This design was run with modified .lib files in place of the original ASAP7 PDK's. Gate delays, capacitances and power were changed (see the excerpt below), so these are not the results of the original ASAP7. The PDK's .lef, .gds and wire RC files are unchanged.

`src/rtl/gate_test_ctrl.sv`:
```
// Sweeps every input vector of an N_IN-input gate under test, compares the
// sampled gate output against the selected function and reports a verdict.
//
// state  | meaning
// IDLE   | waiting for start after reset
// SETTLE | vec driven, waiting SETTLE cycles for the gate to settle
// CHECK  | sample dut_out, compare, advance vec or finish
// DONE   | results held until next start or reset
module gate_test_ctrl #(
  parameter int N_IN   = 3,
  parameter int SETTLE = 1
) (
  input  logic            clk,
  input  logic            rst,
  input  logic            start,
  input  logic [2:0]      gate_sel,
  input  logic            dut_out,
  output logic [N_IN-1:0] vec,
  output logic            busy,
  output logic            done,
  output logic            pass,
  output logic [N_IN:0]   err_cnt,
  output logic [N_IN-1:0] first_fail_vec,
  output logic            first_fail_valid,
  output logic            cfg_err
);

  localparam logic [N_IN-1:0] VEC_LAST = {N_IN{1'b1}};
  localparam logic [N_IN-1:0] VEC_ONE  = {{(N_IN-1){1'b0}}, 1'b1};
  localparam logic [N_IN:0]   ERR_ONE  = {{N_IN{1'b0}}, 1'b1};
  localparam logic [3:0]      CNT_LOAD = 4'(SETTLE - 1);

  typedef enum logic [1:0] {S_IDLE, S_SETTLE, S_CHECK, S_DONE} state_t;

  state_t     state, state_nxt;
  logic [2:0] gate_q;
  logic [3:0] cnt;
  logic       exp_val;
  logic       mismatch;
  logic       launch;
  logic       reserved;

  assign launch   = start && ((state == S_IDLE) || (state == S_DONE));
  assign reserved = gate_sel[2] & gate_sel[1];

  always_ff @(posedge clk) begin
    if (!rst) state <= S_IDLE;
    else      state <= state_nxt;
  end

  always_comb begin
    state_nxt = state;
    case (state)
      S_IDLE, S_DONE: if (start) state_nxt = reserved ? S_DONE : S_SETTLE;
      S_SETTLE:       if (cnt == 4'd0) state_nxt = S_CHECK;
      S_CHECK:        state_nxt = (vec == VEC_LAST) ? S_DONE : S_SETTLE;
      default:        state_nxt = S_IDLE;
    endcase
  end

  always_comb begin
    busy    = (state == S_SETTLE) || (state == S_CHECK);
    done    = (state == S_DONE);
    pass    = done && (err_cnt == '0) && !cfg_err;
    exp_val = 1'b0;
    case (gate_q)
      3'd0:    exp_val = &vec;
      3'd1:    exp_val = |vec;
      3'd2:    exp_val = ~&vec;
      3'd3:    exp_val = ~|vec;
      3'd4:    exp_val = ^vec;
      3'd5:    exp_val = ~^vec;
      default: exp_val = 1'b0;
    endcase
    mismatch = (dut_out != exp_val);
  end

  always_ff @(posedge clk) begin
    if (!rst) begin
      gate_q           <= '0;
      vec              <= '0;
      cnt              <= '0;
      err_cnt          <= '0;
      first_fail_vec   <= '0;
      first_fail_valid <= 1'b0;
      cfg_err          <= 1'b0;
    end else if (launch) begin
      gate_q           <= gate_sel;
      vec              <= '0;
      cnt              <= CNT_LOAD;
      err_cnt          <= '0;
      first_fail_vec   <= '0;
      first_fail_valid <= 1'b0;
      cfg_err          <= reserved;
    end else begin
      case (state)
        S_SETTLE: if (cnt != 4'd0) cnt <= cnt - 4'd1;
        S_CHECK: begin
          if (mismatch) begin
            err_cnt <= err_cnt + ERR_ONE;
            if (!first_fail_valid) begin
              first_fail_vec   <= vec;
              first_fail_valid <= 1'b1;
            end
          end
          // vec holds its last value into DONE
          if (vec != VEC_LAST) begin
            vec <= vec + VEC_ONE;
            cnt <= CNT_LOAD;
          end
        end
        default: ;
      endcase
    end
  end

endmodule

```
`config.mk`:
```
export PLATFORM = asap7
export DESIGN_NAME = gate_test_ctrl
export DESIGN_NICKNAME = d
export VERILOG_FILES = /design/src/rtl/gate_test_ctrl.sv
export SDC_FILE = /design/constraint.sdc
export NUM_CORES = 1
export LEC_CHECK = 0
export BC_NLDM_LIB_FILES = /design/modified/asap7sc7p5t_AO_RVT_FF_nldm_211120.lib /design/modified/asap7sc7p5t_INVBUF_RVT_FF_nldm_220122.lib /design/modified/asap7sc7p5t_OA_RVT_FF_nldm_211120.lib /design/modified/asap7sc7p5t_SIMPLE_RVT_FF_nldm_211120.lib /design/modified/asap7sc7p5t_SEQ_RVT_FF_nldm_220123.lib
export BUFFER_PORTS_ARGS = -buffer_cell BUFx2_ASAP7_75t_R
export CAP_MARGIN = 30
export CORE_MARGIN = 1.2
export CORE_UTILIZATION = 56
export CORNER = BC
export CTS_CLUSTER_SIZE = 24
export DETAILED_ROUTE_END_ITERATION = 7
export PLACE_DENSITY = 0.92
export SYNTH_ARGS = -nofsm -noshare
export SYNTH_HDL_FRONTEND = slang
export SYNTH_SLANG_ARGS = --single-unit
```
`constraint.sdc`:
```
# times in ps, capacitances in fF
create_clock -name clk -period 228 [get_ports clk]
set_input_delay 11.4 -clock clk [delete_from_list [all_inputs] [get_ports clk]]
set_output_delay 11.4 -clock clk [all_outputs]
set_load 5 [all_outputs]
```
`asap7_excerpts/config.mk`:
```
# From asap7/config.mk (excerpt)
# The design's config.mk overrides what is set with ?=.
export DONT_USE_CELLS          = *x1p*_ASAP7* *xp*_ASAP7*
export DONT_USE_CELLS          += SDF* ICG*
export IO_PLACER_H             ?= M4
export IO_PLACER_V             ?= M5
export PLACE_DENSITY ?= 0.60
export MIN_ROUTING_LAYER       ?= M2
export MIN_CLK_ROUTING_LAYER   ?= M4
export MAX_ROUTING_LAYER       ?= M7
```
`asap7_excerpts/tech.lef`:
```
# From asap7/lef/asap7_tech_1x_201209.lef (excerpt)
LAYER M1
  TYPE ROUTING ;
  DIRECTION VERTICAL ;
  PITCH 0.036 ;
  WIDTH 0.018 ;
END M1
LAYER M2
  TYPE ROUTING ;
  DIRECTION HORIZONTAL ;
  WIDTH 0.018 ;
  PITCH 0.045 0.036 ;
END M2
LAYER M3
  TYPE ROUTING ;
  DIRECTION VERTICAL ;
  PITCH 0.036 ;
  WIDTH 0.018 ;
END M3
LAYER M4
  TYPE ROUTING ;
  DIRECTION HORIZONTAL ;
  PITCH 0.048 ;
  WIDTH 0.024 ;
END M4
LAYER M5
  TYPE ROUTING ;
  DIRECTION VERTICAL ;
  PITCH 0.048 ;
  WIDTH 0.024 ;
END M5
LAYER M6
  TYPE ROUTING ;
  DIRECTION HORIZONTAL ;
  PITCH 0.064 ;
  WIDTH 0.032 ;
END M6
LAYER M7
  TYPE ROUTING ;
  DIRECTION VERTICAL ;
  PITCH 0.064 ;
  WIDTH 0.032 ;
  TYPE ROUTING ;
  DIRECTION VERTICAL ;
END M7
# From asap7/lef/asap7sc7p5t_28_R_1x_220121a.lef (excerpt)
SITE asap7sc7p5t
  CLASS CORE ;
  SIZE 0.054 BY 0.270 ;
END asap7sc7p5t
```
`asap7_excerpts/setRC.tcl`:
```
# From asap7/setRC.tcl (excerpt)
# kohm/um and fF/um, for estimates until the routed wires are extracted.
set_layer_rc -layer M2 -resistance 4.62311E-02 -capacitance 1.84542E-01
set_layer_rc -layer M3 -resistance 3.63251E-02 -capacitance 1.53955E-01
set_layer_rc -layer M4 -resistance 2.03083E-02 -capacitance 1.89434E-01
set_layer_rc -layer M5 -resistance 1.93005E-02 -capacitance 1.71593E-01
set_layer_rc -layer M6 -resistance 1.18619E-02 -capacitance 1.76146E-01
set_layer_rc -layer M7 -resistance 1.25311E-02 -capacitance 1.47030E-01
set_wire_rc -signal -resistance 3.23151E-02 -capacitance 1.73323E-01
set_wire_rc -clock -resistance 5.13971E-02 -capacitance 1.44549E-01
```
`asap7_excerpts/modified/cells.lib`:
```
/* modified .lib: these are not the original PDK's values */
/* An excerpt, not the whole library; the values are the modified ones that the flow read. It holds,
   for a selection of cell families, the type with the most instances after synthesis (run 1). It
   also covers part of the worst setup path after synthesis (run 1). Some of that path's arcs have
   their delay table, with only the index points near the path's slews and loads. Of an arc's
   conditions, only those that set its delay on the path are kept. Further tables are examples, with
   their first few index points only. All files have the units and conditions of the first.
   Everything else is left out. */
/* /design/modified/asap7sc7p5t_AO_RVT_FF_nldm_211120.lib (modified) */
library (asap7sc7p5t_AO_RVT_FF_nldm_211120) {
  delay_model : table_lookup;
  capacitive_load_unit (1,ff);
  leakage_power_unit : "1pW";
  time_unit : "1ps";
  voltage_unit : "1V";
  input_threshold_pct_fall : 50;
  input_threshold_pct_rise : 50;
  nom_voltage : 0.77;
  output_threshold_pct_fall : 50;
  output_threshold_pct_rise : 50;
  slew_lower_threshold_pct_fall : 10;
  slew_lower_threshold_pct_rise : 10;
  slew_upper_threshold_pct_fall : 90;
  slew_upper_threshold_pct_rise : 90;
  lu_table_template (delay_template_7x7_x1) {
    variable_1 : input_net_transition;
    variable_2 : total_output_net_capacitance;
  }
  cell (AO21x1_ASAP7_75t_R) {
    area : 0.08748;
    leakage_power () {
      value : 154.188;
    }
    pin (Y) {
      direction : output;
      function : "(A1 * A2) + (B)";
    }
    pin (A1) {
      direction : input;
      capacitance : 0.700609;
    }
    pin (A2) {
      direction : input;
      capacitance : 0.716615;
    }
    pin (B) {
      direction : input;
      capacitance : 0.716943;
    }
  }
  cell (AOI22x1_ASAP7_75t_R) {
    area : 0.1458;
    pin (Y) {
      direction : output;
      function : "(!A1 * !B1) + (!A1 * !B2) + (!A2 * !B1) + (!A2 * !B2)";
      timing () {
        related_pin : "A2";
        timing_sense : negative_unate;
        timing_type : combinational;
        when : "(A1 * !B1 * B2)";
        cell_rise (delay_template_7x7_x1) {
          index_1 ("5, 10");
          index_2 ("0.72, 1.44, 2.88");
          values ( \
            "8.44239, 10.4171, 14.2072", \
            "9.94232, 11.8081, 15.6354" \
          );
        }
      }
    }
    pin (A1) {
      direction : input;
      capacitance : 1.35477;
    }
    pin (A2) {
      direction : input;
      capacitance : 1.5085;
    }
    pin (B1) {
      direction : input;
      capacitance : 1.2466;
    }
    pin (B2) {
      direction : input;
      capacitance : 1.41087;
    }
  }
}
/* /design/modified/asap7sc7p5t_INVBUF_RVT_FF_nldm_220122.lib (modified) */
library (asap7sc7p5t_INVBUF_RVT_FF_nldm_211120) {
  lu_table_template (delay_template_7x7_x1) {
    variable_1 : input_net_transition;
    variable_2 : total_output_net_capacitance;
  }
  power_lut_template (power_template_7x7_x1) {
    variable_1 : input_transition_time;
    variable_2 : total_output_net_capacitance;
  }
  cell (BUFx2_ASAP7_75t_R) {
    area : 0.0729;
    leakage_power () {
      value : 136.556;
    }
    pin (Y) {
      direction : output;
      function : "A";
    }
    pin (A) {
      direction : input;
      capacitance : 0.542419;
    }
  }
  cell (BUFx6f_ASAP7_75t_R) {
    area : 0.1458;
    pin (Y) {
      direction : output;
      function : "A";
      timing () {
        related_pin : "A";
        timing_sense : positive_unate;
        timing_type : combinational;
        cell_fall (delay_template_7x7_x1) {
          index_1 ("5, 10, 20");
          index_2 ("2.88, 5.76");
          values ( \
            "13.6447, 15.5528", \
            "15.6372, 17.5314", \
            "19.2355, 21.1591" \
          );
        }
      }
    }
    pin (A) {
      direction : input;
      capacitance : 1.25317;
    }
  }
  cell (INVx1_ASAP7_75t_R) {
    area : 0.04374;
    leakage_power () {
      value : 73.0603;
    }
    pin (Y) {
      direction : output;
      function : "!A";
      timing () {
        related_pin : "A";
        timing_sense : negative_unate;
        timing_type : combinational;
        cell_rise (delay_template_7x7_x1) {
          index_1 ("5, 10");
          index_2 ("0.72, 1.44, 2.88");
          values ( \
            "5.76583, 7.9582, 12.2512", \
            "7.40664, 9.8251, 14.0988" \
          );
        }
      }
      internal_power () {
        related_pin : "A";
        rise_power (power_template_7x7_x1) {
          index_1 ("5, 10, 20");
          index_2 ("0.72, 1.44, 2.88");
          values ( \
            "0.126452, 0.130234, 0.133337", \
            "0.121752, 0.124028, 0.126332", \
            "0.123394, 0.124283, 0.125025" \
          );
        }
      }
    }
    pin (A) {
      direction : input;
      capacitance : 0.663205;
    }
  }
}
/* /design/modified/asap7sc7p5t_OA_RVT_FF_nldm_211120.lib (modified) */
library (asap7sc7p5t_OA_RVT_FF_nldm_211120) {
  lu_table_template (delay_template_7x7_x1) {
    variable_1 : input_net_transition;
    variable_2 : total_output_net_capacitance;
  }
  power_lut_template (power_template_7x7_x1) {
    variable_1 : input_transition_time;
    variable_2 : total_output_net_capacitance;
  }
  cell (OA21x2_ASAP7_75t_R) {
    area : 0.10206;
    leakage_power () {
      value : 172.854;
    }
    pin (Y) {
      direction : output;
      function : "(A1 * B) + (A2 * B)";
      internal_power () {
        related_pin : "B";
        when : "(!A1 * A2)";
        rise_power (power_template_7x7_x1) {
          index_1 ("5, 10, 20");
          index_2 ("1.44, 2.88, 5.76");
          values ( \
            "0.212256, 0.222079, 0.233025", \
            "0.206488, 0.215659, 0.227187", \
            "0.201839, 0.208402, 0.212444" \
          );
        }
      }
    }
    pin (A1) {
      direction : input;
      capacitance : 0.77913;
    }
    pin (A2) {
      direction : input;
      capacitance : 0.817097;
    }
    pin (B) {
      direction : input;
      capacitance : 0.801764;
    }
  }
  cell (OAI21x1_ASAP7_75t_R) {
    area : 0.11664;
    pin (Y) {
      direction : output;
      function : "(!A1 * !A2) + (!B)";
      timing () {
        related_pin : "A2";
        timing_sense : negative_unate;
        timing_type : combinational;
        cell_fall (delay_template_7x7_x1) {
          index_1 ("10, 20");
          index_2 ("0.72, 1.44, 2.88");
          values ( \
            "4.78713, 5.86356, 7.85312", \
            "5.68858, 6.90486, 9.08895" \
          );
        }
      }
    }
    pin (A1) {
      direction : input;
      capacitance : 1.5614;
    }
    pin (A2) {
      direction : input;
      capacitance : 1.35944;
    }
    pin (B) {
      direction : input;
      capacitance : 1.7374;
    }
  }
}
/* /design/modified/asap7sc7p5t_SIMPLE_RVT_FF_nldm_211120.lib (modified) */
library (asap7sc7p5t_SIMPLE_RVT_FF_nldm_250407) {
  lu_table_template (delay_template_7x7) {
    variable_1 : input_net_transition;
    variable_2 : total_output_net_capacitance;
  }
  cell (AND3x1_ASAP7_75t_R) {
    area : 0.08748;
    cell_leakage_power : 139.282;
    leakage_power () {
      value : 139.282;
    }
    pin (Y) {
      direction : output;
      function : "(A * B * C)";
    }
    pin (A) {
      direction : input;
      capacitance : 0.79052;
    }
    pin (B) {
      direction : input;
      capacitance : 0.741061;
    }
    pin (C) {
      direction : input;
      capacitance : 0.780955;
    }
  }
  cell (AND3x2_ASAP7_75t_R) {
    area : 0.10206;
    pin (Y) {
      direction : output;
      function : "(A * B * C)";
      timing () {
        related_pin : "B";
        timing_sense : positive_unate;
        timing_type : combinational;
        cell_rise (delay_template_7x7) {
          index_1 ("5, 10");
          index_2 ("1.44, 2.88");
          values ( \
            "19.671, 22.483", \
            "20.6027, 23.415" \
          );
        }
      }
    }
    pin (A) {
      direction : input;
      capacitance : 0.791492;
    }
    pin (B) {
      direction : input;
      capacitance : 0.740925;
    }
    pin (C) {
      direction : input;
      capacitance : 0.781077;
    }
  }
  cell (NAND2x1_ASAP7_75t_R) {
    area : 0.08748;
    cell_leakage_power : 113.185;
    leakage_power () {
      value : 113.185;
    }
    pin (Y) {
      direction : output;
      function : "(!A) + (!B)";
      timing () {
        related_pin : "A";
        timing_sense : negative_unate;
        timing_type : combinational;
        cell_rise (delay_template_7x7) {
          index_1 ("5, 10, 20");
          index_2 ("0.72, 1.44");
          values ( \
            "6.35905, 8.0009", \
            "7.70306, 9.35472", \
            "10.0813, 12.0465" \
          );
        }
      }
    }
    pin (A) {
      direction : input;
      capacitance : 1.2732;
    }
    pin (B) {
      direction : input;
      capacitance : 1.27505;
    }
  }
  cell (NOR2x1_ASAP7_75t_R) {
    area : 0.08748;
    cell_leakage_power : 128.444;
    leakage_power () {
      value : 128.444;
    }
    pin (Y) {
      direction : output;
      function : "(!A * !B)";
      timing () {
        related_pin : "A";
        timing_sense : negative_unate;
        timing_type : combinational;
        cell_rise (delay_template_7x7) {
          index_1 ("5, 10, 20");
          index_2 ("0.72, 1.44, 2.88");
          values ( \
            "5.21697, 6.66946, 9.51034", \
            "6.15405, 7.6529, 10.508", \
            "7.36131, 9.14835, 12.3208" \
          );
        }
      }
    }
    pin (A) {
      direction : input;
      capacitance : 1.44896;
    }
    pin (B) {
      direction : input;
      capacitance : 1.46857;
    }
  }
  cell (OR2x2_ASAP7_75t_R) {
    area : 0.08748;
    pin (Y) {
      direction : output;
      function : "(A) + (B)";
      timing () {
        related_pin : "A";
        timing_sense : positive_unate;
        timing_type : combinational;
        cell_fall (delay_template_7x7) {
          index_1 ("5, 10");
          index_2 ("1.44, 2.88, 5.76");
          values ( \
            "18.7808, 21.5573, 26.1852", \
            "20.1209, 22.8952, 27.5291" \
          );
        }
      }
    }
    pin (A) {
      direction : input;
      capacitance : 0.493742;
    }
    pin (B) {
      direction : input;
      capacitance : 0.491956;
    }
  }
  cell (OR3x1_ASAP7_75t_R) {
    area : 0.08748;
    cell_leakage_power : 165.271;
    leakage_power () {
      value : 165.271;
    }
    pin (Y) {
      direction : output;
      function : "(A) + (B) + (C)";
    }
    pin (A) {
      direction : input;
      capacitance : 0.562178;
    }
    pin (B) {
      direction : input;
      capacitance : 0.527341;
    }
    pin (C) {
      direction : input;
      capacitance : 0.55579;
    }
  }
  cell (XNOR2x1_ASAP7_75t_R) {
    area : 0.17496;
    pin (Y) {
      direction : output;
      function : "(A * B) + (!A * !B)";
      timing () {
        related_pin : "B";
        timing_sense : non_unate;
        timing_type : combinational;
        cell_rise (delay_template_7x7) {
          index_1 ("10, 20");
          index_2 ("2.88, 5.76, 11.52");
          values ( \
            "18.279, 27.6716, 46.2413", \
            "21.3131, 30.7175, 49.3517" \
          );
        }
      }
    }
    pin (A) {
      direction : input;
      capacitance : 1.73166;
    }
    pin (B) {
      direction : input;
      capacitance : 1.75022;
    }
  }
  cell (XNOR2x2_ASAP7_75t_R) {
    area : 0.16038;
    cell_leakage_power : 358.127;
    leakage_power () {
      value : 358.127;
    }
    pin (Y) {
      direction : output;
      function : "(A * B) + (!A * !B)";
    }
    pin (A) {
      direction : input;
      capacitance : 1.11471;
    }
    pin (B) {
      direction : input;
      capacitance : 1.04477;
    }
  }
}
/* /design/modified/asap7sc7p5t_SEQ_RVT_FF_nldm_220123.lib (modified) */
library (asap7sc7p5t_SEQ_RVT_FF_nldm_220123) {
  lu_table_template (delay_template_7x7) {
    variable_1 : input_net_transition;
    variable_2 : total_output_net_capacitance;
  }
  power_lut_template (passive_power_template_7x1) {
    variable_1 : input_transition_time;
  }
  cell (DFFHQNx1_ASAP7_75t_R) {
    area : 0.2916;
    leakage_power () {
      value : 224.54;
    }
    pin (QN) {
      direction : output;
      function : "IQN";
      timing () {
        related_pin : "CLK";
        timing_sense : non_unate;
        timing_type : rising_edge;
        cell_fall (delay_template_7x7) {
          index_1 ("5, 10");
          index_2 ("0.72, 1.44, 2.88");
          values ( \
            "30.9322, 34.3574, 39.9029", \
            "32.3962, 35.8244, 41.3712" \
          );
        }
      }
    }
    pin (CLK) {
      direction : input;
      capacitance : 0.50635;
      internal_power () {
        when : "(!D * !QN)";
        fall_power (passive_power_template_7x1) {
          index_1 ("5, 10, 20");
          values ( \
            "0.437963, 0.434428, 0.431281" \
          );
        }
      }
    }
    pin (D) {
      direction : input;
      capacitance : 0.602709;
    }
    ff (IQN,IQNN) {
      clocked_on : "CLK";
      next_state : "!D";
    }
  }
}
```
Results with the modified .lib:
Use of the excerpt's cells after synthesis (run 1)
{"cell_type": "DFFHQNx1", "count": 21, "total_area_um2": 6.124}
{"cell_type": "INVx1", "count": 20, "total_area_um2": 0.875}
{"cell_type": "OA21x2", "count": 13, "total_area_um2": 1.327}
{"cell_type": "OR3x1", "count": 10, "total_area_um2": 0.875}
{"cell_type": "NAND2x1", "count": 9, "total_area_um2": 0.787}
{"cell_type": "AND3x1", "count": 8, "total_area_um2": 0.700}
{"cell_type": "AO21x1", "count": 8, "total_area_um2": 0.700}
{"cell_type": "NOR2x1", "count": 6, "total_area_um2": 0.525}
{"cell_type": "BUFx2", "count": 5, "total_area_um2": 0.364}
{"cell_type": "XNOR2x2", "count": 4, "total_area_um2": 0.642}
{"cell_type": "OAI21x1", "count": 4, "total_area_um2": 0.467}
{"cell_type": "BUFx6f", "count": 3, "total_area_um2": 0.437}
{"cell_type": "OR2x2", "count": 2, "total_area_um2": 0.175}
{"cell_type": "XNOR2x1", "count": 1, "total_area_um2": 0.175}
{"cell_type": "AOI22x1", "count": 1, "total_area_um2": 0.146}
{"cell_type": "AND3x2", "count": 1, "total_area_um2": 0.102}
{"cell_type": "types not in the excerpt (9)", "count": 21, "total_area_um2": 2.377}
{"cell_type": "total", "count": 137, "total_area_um2": 16.796}

Worst setup path after synthesis (run 1), arc by arc
No wires, ideal clock.
{"block": "synth_path_start", "kind": "reg-to-reg", "launch_clock_arrival_ps": 0.0}
{"cell_type": "DFFHQNx1", "arc": "CLK to QN", "edge_in_out": "rise to fall", "input_transition_ps": 0.0, "fanout": 1, "output_load_fF": 1.25, "cell_delay_ps": 32.0}
{"cell_type": "BUFx6f", "arc": "A to Y", "edge_in_out": "fall to fall", "input_transition_ps": 15.5, "fanout": 6, "output_load_fF": 4.92, "cell_delay_ps": 19.0}
{"cell_type": "OR2x2", "arc": "A to Y", "edge_in_out": "fall to fall", "input_transition_ps": 9.1, "fanout": 1, "output_load_fF": 1.25, "cell_delay_ps": 19.5}
{"cell_type": "BUFx6f", "arc": "A to Y", "edge_in_out": "fall to fall", "input_transition_ps": 8.5, "fanout": 5, "output_load_fF": 4.49, "cell_delay_ps": 16.1}
{"cell_type": "AOI22x1", "arc": "A2 to Y", "edge_in_out": "fall to rise", "input_transition_ps": 8.4, "fanout": 1, "output_load_fF": 1.36, "cell_delay_ps": 11.2}
{"cell_type": "OAI21x1", "arc": "A2 to Y", "edge_in_out": "rise to fall", "input_transition_ps": 19.3, "fanout": 1, "output_load_fF": 0.70, "cell_delay_ps": 5.6}
{"cell_type": "AO22x2", "arc": "A2 to Y", "edge_in_out": "fall to fall", "input_transition_ps": 6.8, "fanout": 2, "output_load_fF": 2.86, "cell_delay_ps": 21.7}
{"cell_type": "XNOR2x1", "arc": "B to Y", "edge_in_out": "fall to rise", "input_transition_ps": 12.2, "fanout": 8, "output_load_fF": 7.30, "cell_delay_ps": 33.3}
{"cell_type": "OR3x1", "arc": "B to Y", "edge_in_out": "rise to rise", "input_transition_ps": 60.0, "fanout": 1, "output_load_fF": 0.74, "cell_delay_ps": 21.0}
{"cell_type": "AND3x2", "arc": "B to Y", "edge_in_out": "rise to rise", "input_transition_ps": 9.2, "fanout": 1, "output_load_fF": 0.60, "cell_delay_ps": 18.8}
{"block": "synth_capture", "t_arrival_ps": 198.2, "required_time_ps": 213.4, "slack_ps": 15.3}

Results with the modified .lib:
==> results of run 1 <==
-- per-layer routing --
metal / track usage, % / part of all wire [%] / vias to the layer above
M7: 0 / 0 / -
M6: 0 / 0 / 0
M5: 2.19 / 3.6 / 0
M4: 2.34 / 9.0 / 11
M3: 12.0 / 49 / 52
M2: 13.1 / 38 / 638
M1: - / - / 515
-- registers in the layout, summed over array words and instances (netlist names) --
signal,cells
first_fail_vec,3
err_cnt,4
gate_q,3
first_fail_valid,1
cfg_err,1
cnt,4
vec,3
state,2
-- Yosys cell counts, drive strengths merged, types with 5 or more instances --
library cell	n	area share [%]
AND3	9	4.8
OR3	10	5.2
AO21	8	4.2
XNOR2	5	4.9
BUF	8	4.8
INV	20	5.2
DFFHQN	21	36
OA21	13	7.9
NOR2	6	3.1
NAND2	9	4.7
AND2	5	2.6
OA211	6	4.2
-- per-stage QoR --
stage	setup slack (ps)	area (sq um)	total power, uW
CTS	13.1	20.0	261
detailed placement	13.0	18.9	198
global placement	15.7	18.9	197
finish	11.1	20.0	260
floorplan	15.3	16.8	185
global route	2.30	20.0	269
-- power by group --
part           leakage, uW  internal, uW  total, uW  switching, uW
logic               0.0170          37.5       98.5           61.1
clock network     0.000278          16.7       59.8           43.1
registers          0.00512          90.4        101           11.0
-- logic make-up after synthesis --
group	Yosys count	synth area share [%]
and+or+nand+nor	44	23.3
AOI/OAI and AO/OA	38	24.5
buffers and inverters	28	9.98
xor gates and xnor gates	6	5.82
DFF	21	36.5
-- critical path, stage by stage, from the launching register on --
cell and delay, ps:
DFFHQNx1 54, OR2x2 34, AOI22x1 15, OAI21x1 6, AO22x2 22, XNOR2x1 35, OR3x1 22, AND3x2 19
-- worst max path at each step --
stage            from         end  slack [ps]  depth (start not counted)
5_1_grt        vec[1]  err_cnt[3]           2                          7
2_1_floorplan  vec[0]  err_cnt[3]          15                          9
3_5_place_dp   vec[1]  err_cnt[3]          13                          7
6_report       vec[1]  err_cnt[3]          11                          7
4_1_cts        vec[1]  err_cnt[3]          13                          7
3_3_place_gp   vec[1]  err_cnt[3]          16                          7
-- layout make-up --
cell class	count	area, sq um	share of cell area (%)
Clock inverter	1	0.0583	0.292
Multi-Input combinational cell	88	9.00	45.0
Tap cell	38	1.11	5.55
Inverter	20	0.875	4.38
Sequential cell	21	6.12	30.7
Clock buffer	3	0.219	1.09
Timing Repair Buffer	35	2.60	13.0
==> run summary, run 1 <==
Final period util: 95.1%
Yosys cell types: 25
HP Start: rst
Arr. time, crit path: 251 ps
Drt pass-1 iters: 2
R2R Setup Slk: 11 ps
Initial detailed-routing violation count: 12
Setup repair bufs after CTS: 0
Setup TNS: 0 ps
Num CTS Buffers: 3
Asr flop ratio synth: 0%
RSZ-0062 raised after global routing: false
Min Tclk post-route: 217 ps
Post-layout util: 72.1%
Share of post-route cells with drive strength above 1: 42.9%
HPWL Detailed: 219 um
Worst hold margin: 5.36 ps
Kind of critical path: register to register
Worst-path fanout max: 8
Synth Flop Type: DFFHQNx1
FF-to-FF End: err_cnt[3]
Yosys reg bits: 21
Port bufs: 21
Total grt overflow: 0
Core ar.: 27.7 sq um
Syn Nets: 144
Fillers: 146
Skew final: 3.09 ps
PwrDens: 13000 nW/um^2
Layout Nets: 176
Via count: 1216
Startpoint Class: register
Maximum VDD drop: 0.00661 V
Final setup violating endpoints: 0
Routed WL per cell: 1.35 um
Initial core utilization: 60.6%
Row count: 19
F_max: 4610 MHz
# IOs: 22
Final WL: 278 um
WHS Path Cells: 3
Number of max-cap violations: 0
Number of diodes: 0
Antenna viol nets, final: 0
Hold Crit Class: input pin to register
Chip Width: 7.88 um
Hold-fix buffers at CTS: 11
M4 wire len: 25 um
RR Startpoint: vec[1]
Post-synthesis sequential area ratio: 36.5%
CTS tree: built
Final RePlAce weighted congestion: 0.467
Max Root-Sink Buffers: 2
CP required: 262 ps
Slew Viols, Final: 0
M3 routed WL: 135 um
DR vias/cell: 5.90
Worst-Skew Late Latency: 41 ps
Sink Count: 21
Die area: 62.0 sq um
Layout Cells excl Fill: 206
Vias in the first global route: 1178
Ys Warns: 1
Wl on M2: 107 um
Synth-to-layout area growth: 18.9%
Commonest non-fill, non-tap cell in the layout: BUFx2
Status: finished clean
First-pass GRT wire length: 479 um
Mapped Area: 16.8 sq um
Total track usage: 6.07%
Min-Delay Endpoint: cfg_err
Clk Tree Root Cell: BUFx2
Slew headroom: 79.1%
Clock slew at reported path FFs: 30 ps
R2R cell count: 7
Die Y: 7.88 um
Least-Margin Pin Slew: 66.8 ps
Mapped Avg Cell Area: 0.123 sq um
Placed cells: 191
Largest net degree at the start of global routing: 13
P_leak: 0.0224 uW
Final Hold Vio Count: 0
Max H-tree Level: 1
CTS resizes: 0
Most frequent cells in the layout: BUFx2, DFFHQNx1, INVx1
Syn Inst Count: 137
Drc violations: 0
Crit path capture type: register
No activity file was read; power rests on OpenSTA's default activity.
==> inputs of run 2 (changes only) <==
--- a/config.mk
+++ b/config.mk
@@ -11,9 +11,11 @@
 export CORE_MARGIN = 1.2
 export CORE_UTILIZATION = 56
 export CORNER = BC
+export CTS_BUF_LIST = BUFx16f_ASAP7_75t_R
 export CTS_CLUSTER_SIZE = 24
 export DETAILED_ROUTE_END_ITERATION = 7
 export PLACE_DENSITY = 0.92
 export SYNTH_ARGS = -nofsm -noshare
 export SYNTH_HDL_FRONTEND = slang
 export SYNTH_SLANG_ARGS = --single-unit
+export TNS_END_PERCENT = 20
Results with the modified .lib:
==> run summary, run 2 (synthesized netlist as in run 1, its figures left out) <==
Slew Viols, Final: 0 (unchanged)
Arr. time, crit path: 245 ps (-5 ps)
F_max: 4610 MHz (about the same)
Drt pass-1 iters: 3 (+1)
Least-Margin Pin Slew: 66.0 ps (-0.792 ps)
Worst-path fanout max: 8 (unchanged)
Slew headroom: 79.4% (+0.25 points)
Clk Tree Root Cell: BUFx16f
Final WL: 276 um (-0.72%)
CTS resizes: 0 (unchanged)
P_int: 230 uW (+59%)
Layout Nets: 168 (-4.5%)
Total track usage: 6.06% (-0.011 points)
Max H-tree Level: 1 (unchanged)
R2R Setup Slk: 11 ps (about the same)
P_leak: 0.0232 uW (+3.4%)
CP required: 257 ps (-5 ps)
Initial core utilization: 60.6% (unchanged)
Final RePlAce weighted congestion: 0.467 (unchanged)
Num CTS Buffers: 3 (unchanged)
Max Root-Sink Buffers: 2 (unchanged)
RSZ-0062 raised after global routing: false
HPWL Detailed: 219 um (unchanged)
Skew final: 1.48 ps (-1.61 ps)
Largest net degree at the start of global routing: 13 (unchanged)
Number of diodes: 0 (unchanged)
Startpoint Class: register
Kind of critical path: register to register
Routed WL per cell: 1.39 um (+3.3%)
Final setup violating endpoints: 0 (unchanged)
Setup TNS: 0 ps (unchanged)
Status: finished clean
Initial detailed-routing violation count: 13 (+1)
Via count: 1174 (-3.5%)
Vias in the first global route: 1143 (-3.0%)
Switch share: 35.0% (-9.3 points)
First-pass GRT wire length: 475 um (-0.84%)
Comb pwr share: 26.7% (-11 points)
Post-layout util: 72.7% (+0.58 points)
Crit path cell chain: OR2x2 -> AOI22x1 -> OAI21x1 -> AO22x2 -> XNOR2x1 -> OR3x1 -> AND3x2
Final Hold Vio Count: 0 (unchanged)
Switch Pwr: 124 uW (+7.7%)
Antenna viol nets, final: 0 (unchanged)
Core ar.: 27.7 sq um (unchanged)
Most frequent cells in the layout: BUFx2, DFFHQNx1, INVx1
Clk pwr share: 44.4% (+21 points)
Commonest non-fill, non-tap cell in the layout: BUFx2
DR vias/cell: 5.93 (+0.45%)
Worst-Skew Late Latency: 33 ps (-8 ps)
Row count: 19 (unchanged)
Maximum VDD drop: 0.0117 V (+77%)
# IOs: 22 (unchanged)
Worst hold margin: 1.90 ps (-3.46 ps)
Drc violations: 0 (unchanged)
CTS tree: built
Clock slew at reported path FFs: 9 ps (-21 ps)
Total grt overflow: 0 (unchanged)
Synth-to-layout area growth: 19.9%
Placed cells: 191 (unchanged)
Min-Delay Endpoint: state[0]
HP Start: start
Die area: 62.0 sq um (unchanged)
Final period util: 95.0% (about the same)
R2R cell count: 7 (unchanged)
Min Tclk post-route: 217 ps (-0.207 ps)
Flop pwr share: 28.9% (-10 points)
Largest regs: cnt (4), err_cnt (4)
Critical Path Max Stage Delay: 49 ps (-5 ps)
Hold Crit Class: input pin to register
RR Startpoint: vec[1]
Crit path capture type: register
CP max-delay cell: DFFHQNx1
Fillers: 145 (-0.68%)
Chip Width: 7.88 um (unchanged)
Share of post-route cells with drive strength above 1: 40.0% (-2.9 points)
Die Y: 7.88 um (unchanged)
Layout Cells excl Fill: 198 (-3.9%)
FF-to-FF End: err_cnt[3]
WHS Path Cells: 3 (unchanged)
Port bufs: 21 (unchanged)
Number of max-cap violations: 0 (unchanged)
PwrDens: 17600 nW/um^2 (+35%)
Sink Count: 21 (unchanged)
[run 2: routing by layer]
layer / global-route usage [%] / up-vias / routed length (um)
M1: - / 499 / -
M2: 13.0 / 619 / 114
M3: 11.9 / 43 / 130
M4: 2.27 / 13 / 18
M5: 2.47 / 0 / 12
M6: 0 / 0 / 0
M7: 0 / - / 0
[run 2: area by class of cell]
cell class              instances  area [sq um]  share of cell area [%]
multi-input cells              88          9.00                    44.7
flip-flops and latches         21          6.12                    30.4
repair buffers                 27          2.01                    9.99
well taps                      38          1.11                    5.50
clock buffers                   3         0.962                    4.78
inverters                      20         0.875                    4.34
clock inverters                 1        0.0583                   0.290
[run 2: timing repair]
item	4_1_cts	5_1_grt
setup buffers	0	0
hold endpoints to repair	3	0
hold buffers	3	0
[run 2: worst max-delay path by stage]
stage               startpoint         end  depth (start not counted)
CTS                     vec[1]  err_cnt[3]                          7
finish                  vec[1]  err_cnt[3]                          7
global placement        vec[1]  err_cnt[3]                          7
floorplan               vec[0]  err_cnt[3]                          9
global route            vec[1]  err_cnt[3]                          7
detailed placement      vec[1]  err_cnt[3]                          7
[run 2: per-stage QoR]
stage               cell area [sq um]  worst slack [ps]  total power [uW]
floorplan                        16.8              15.3               185
global route                     20.1              3.63               364
CTS                              20.1              13.0               355
detailed placement               18.9              13.0               198
global placement                 18.9              15.7               197
finish                           20.1              11.3               354
[run 2: power groups by stage]
stage | Sequential, uW | Combinational (uW) | Clock, uW
finish | 102 | 94.4 | 157
CTS | 102 | 94.7 | 158
global route | 103 | 99.4 | 161
floorplan | 98.3 | 86.8 | 0
global placement | 104 | 92.4 | 0
detailed placement | 105 | 93.3 | 0
[run 2: worst max-delay path, delay by kind of cell (launching register included)]
kind / cells / cell delay (ps)
xor gates and xnor gates: 1 / 38
DFF: 1 / 49
AOI/OAI and AO/OA: 3 / 43
and+or+nand+nor: 3 / 79
==> inputs of run 3 (changes only) <==
--- a/config.mk
+++ b/config.mk
@@ -8,6 +8,7 @@
 export BC_NLDM_LIB_FILES = /design/modified/asap7sc7p5t_AO_RVT_FF_nldm_211120.lib /design/modified/asap7sc7p5t_INVBUF_RVT_FF_nldm_220122.lib /design/modified/asap7sc7p5t_OA_RVT_FF_nldm_211120.lib /design/modified/asap7sc7p5t_SIMPLE_RVT_FF_nldm_211120.lib /design/modified/asap7sc7p5t_SEQ_RVT_FF_nldm_220123.lib
 export BUFFER_PORTS_ARGS = -buffer_cell BUFx2_ASAP7_75t_R
 export CAP_MARGIN = 30
+export CORE_ASPECT_RATIO = 1.25
 export CORE_MARGIN = 1.2
 export CORE_UTILIZATION = 56
 export CORNER = BC
Results with the modified .lib:
==> run summary, run 3 (synthesized netlist as in run 1, its figures left out) <==
M4 wire len: 21 um (+17%)
Setup TNS: 0 ps (unchanged)
Wl on M2: 106 um (-7.0%)
Crit path cell chain: OR2x2 -> AOI22x1 -> OAI21x1 -> AO22x2 -> XNOR2x1 -> OR3x1 -> AND3x2
F_max: 4580 MHz (-0.73%)
Via count: 1248 (+6.3%)
Slew headroom: 78.9% (-0.41 points)
Max H-tree Level: 1 (unchanged)
Total grt overflow: 0 (unchanged)
RSZ-0062 raised after global routing: false
Chip Width: 7.30 um (-7.3%)
Status: finished clean
Number of max-cap violations: 0 (unchanged)
M3 routed WL: 147 um (+13%)
Critical Path Max Stage Delay: 49 ps (about the same)
Slew Viols, Final: 0 (unchanged)
Worst Setup SP: vec[1]
CP max-delay cell: DFFHQNx1
Final Hold Vio Count: 0 (unchanged)
Clock slew at reported path FFs: 9 ps (about the same)
Final RePlAce weighted congestion: 0.479 (+2.7%)
Routed WL per cell: 1.42 um (+1.6%)
Skew final: 1.54 ps (+0.0569 ps)
Clk pwr share: 44.0% (-0.4 points)
Largest regs: cnt (4), err_cnt (4)
Comb pwr share: 26.9% (+0.2 points)
Row count: 22 (+3)
Port bufs: 21 (unchanged)
Num CTS Buffers: 3 (unchanged)
Least-Margin Pin Slew: 67.4 ps (+1.33 ps)
CP required: 256 ps (about the same)
Antenna viol nets, final: 0 (unchanged)
Crit path capture type: register
P_int: 230 uW (-0.13%)
CTS resizes: 0 (unchanged)
Worst-path fanout max: 8 (unchanged)
Switch share: 34.8% (-0.24 points)
PwrDens: 17400 nW/um^2 (-1.3%)
Hold Crit Class: input pin to register
Synth-to-layout area growth: 20.8%
HPWL Detailed: 226 um (+3.3%)
Startpoint Class: register
DR vias/cell: 6.12 (+3.2%)
Final WL: 289 um (+4.7%)
Final setup violating endpoints: 0 (unchanged)
Total track usage: 6.18% (+0.12 points)
Setup repair bufs after CTS: 0 (unchanged)
P_leak: 0.0232 uW (-0.16%)
Arr. time, crit path: 247 ps (about the same)
Flop pwr share: 29.1% (+0.2 points)
First-pass GRT wire length: 471 um (-0.84%)
Share of post-route cells with drive strength above 1: 39.4% (-0.63 points)
Post-layout util: 71.1% (-1.6 points)
Initial detailed-routing violation count: 16 (+3)
Min Tclk post-route: 218 ps (+1.59 ps)
CTS tree: built
Final period util: 95.7% (+0.70 points)
Commonest non-fill, non-tap cell in the layout: BUFx2
Maximum VDD drop: 0.0108 V (-7.6%)
Die Y: 8.52 um (+8.2%)
Hold-fix buffers at CTS: 3 (unchanged)
Worst-Skew Late Latency: 33 ps (about the same)
Vias in the first global route: 1161 (+1.6%)
RR Startpoint: vec[1]
Number of diodes: 0 (unchanged)
Most frequent cells in the layout: BUFx2, INVx1, DFFHQNx1
HP Start: start
Kind of critical path: register to register
Initial core utilization: 58.8% (-1.8 points)
Layout Nets: 168 (unchanged)
Drc violations: 0 (unchanged)
Die area: 62.2 sq um (+0.27%)
Largest net degree at the start of global routing: 12 (-1)
# IOs: 22 (unchanged)
Switch Pwr: 123 uW (-1.2%)
Core ar.: 28.5 sq um (+3.1%)
Sink Count: 21 (unchanged)
Drt pass-1 iters: 2 (-1)
Max Root-Sink Buffers: 2 (unchanged)
Clk Tree Root Cell: BUFx16f
==> run 3: metal layers <==
| layer | vias to the layer above | GRT usage, % | part of all wire [%] |
|---|---|---|---|
| M1 | 499 | - | - |
| M3 | 66 | 13.3 | 51 |
| M7 | - | 0 | 0 |
| M5 | 0 | 3.04 | 4.8 |
| M2 | 667 | 11.6 | 37 |
| M6 | 0 | 0 | 0 |
| M4 | 16 | 2.07 | 7.3 |
==> run 3: final cells by class <==
class	instances	area (sq um)
tap	44	1.28
fill	136	8.25
timing repair buffer	27	2.01
clock buffer	3	0.962
clock inverter	1	0.0437
multi-input combinational	88	9.00
inverter	20	0.875
sequential	21	6.12
==> run 3: final timing paths <==
| check | slack, ps | cells after the start | end |
|---|---|---|---|
| hold reg to reg | 39 | 1 | first_fail_valid |
| hold / removal | 1 | 3 | state[0] |
| setup / recovery | 10 | 7 | err_cnt[3] |
| setup reg to reg | 10 | 7 | err_cnt[3] |
==> run 3: per-stage QoR <==
step / cell area (sq um) / hold WS [ps] / instances / power [uW] / worst slack (ps)
after CTS: 20.3 / 0.452 / 204 / 354 / 12.9
final: 20.3 / 1.31 / 204 / 352 / 9.69
after floorplan: 16.8 / 14.2 / 137 / 185 / 15.3
after global placement: 19.1 / 29.4 / 197 / 197 / 15.6
after global routing: 20.3 / 0.119 / 204 / 363 / 3.89
after detailed placement: 19.1 / 29.7 / 197 / 198 / 13.6
==> run 3: critical path: cells and delay by family, from the launching register on <==
family	cells	cell delay, ps
flops	1	49
xor+xnor	1	39
compound gates	3	43
simple gates	3	80
==> run 3: power by group through the flow <==
stage	registers, uW	clock network, uW	logic [uW]
3_3_place_gp	104	0	92.4
4_1_cts	102	157	94.8
5_1_grt	103	161	99.0
2_1_floorplan	98.3	0	86.8
6_report	103	155	94.7
3_5_place_dp	105	0	93.5
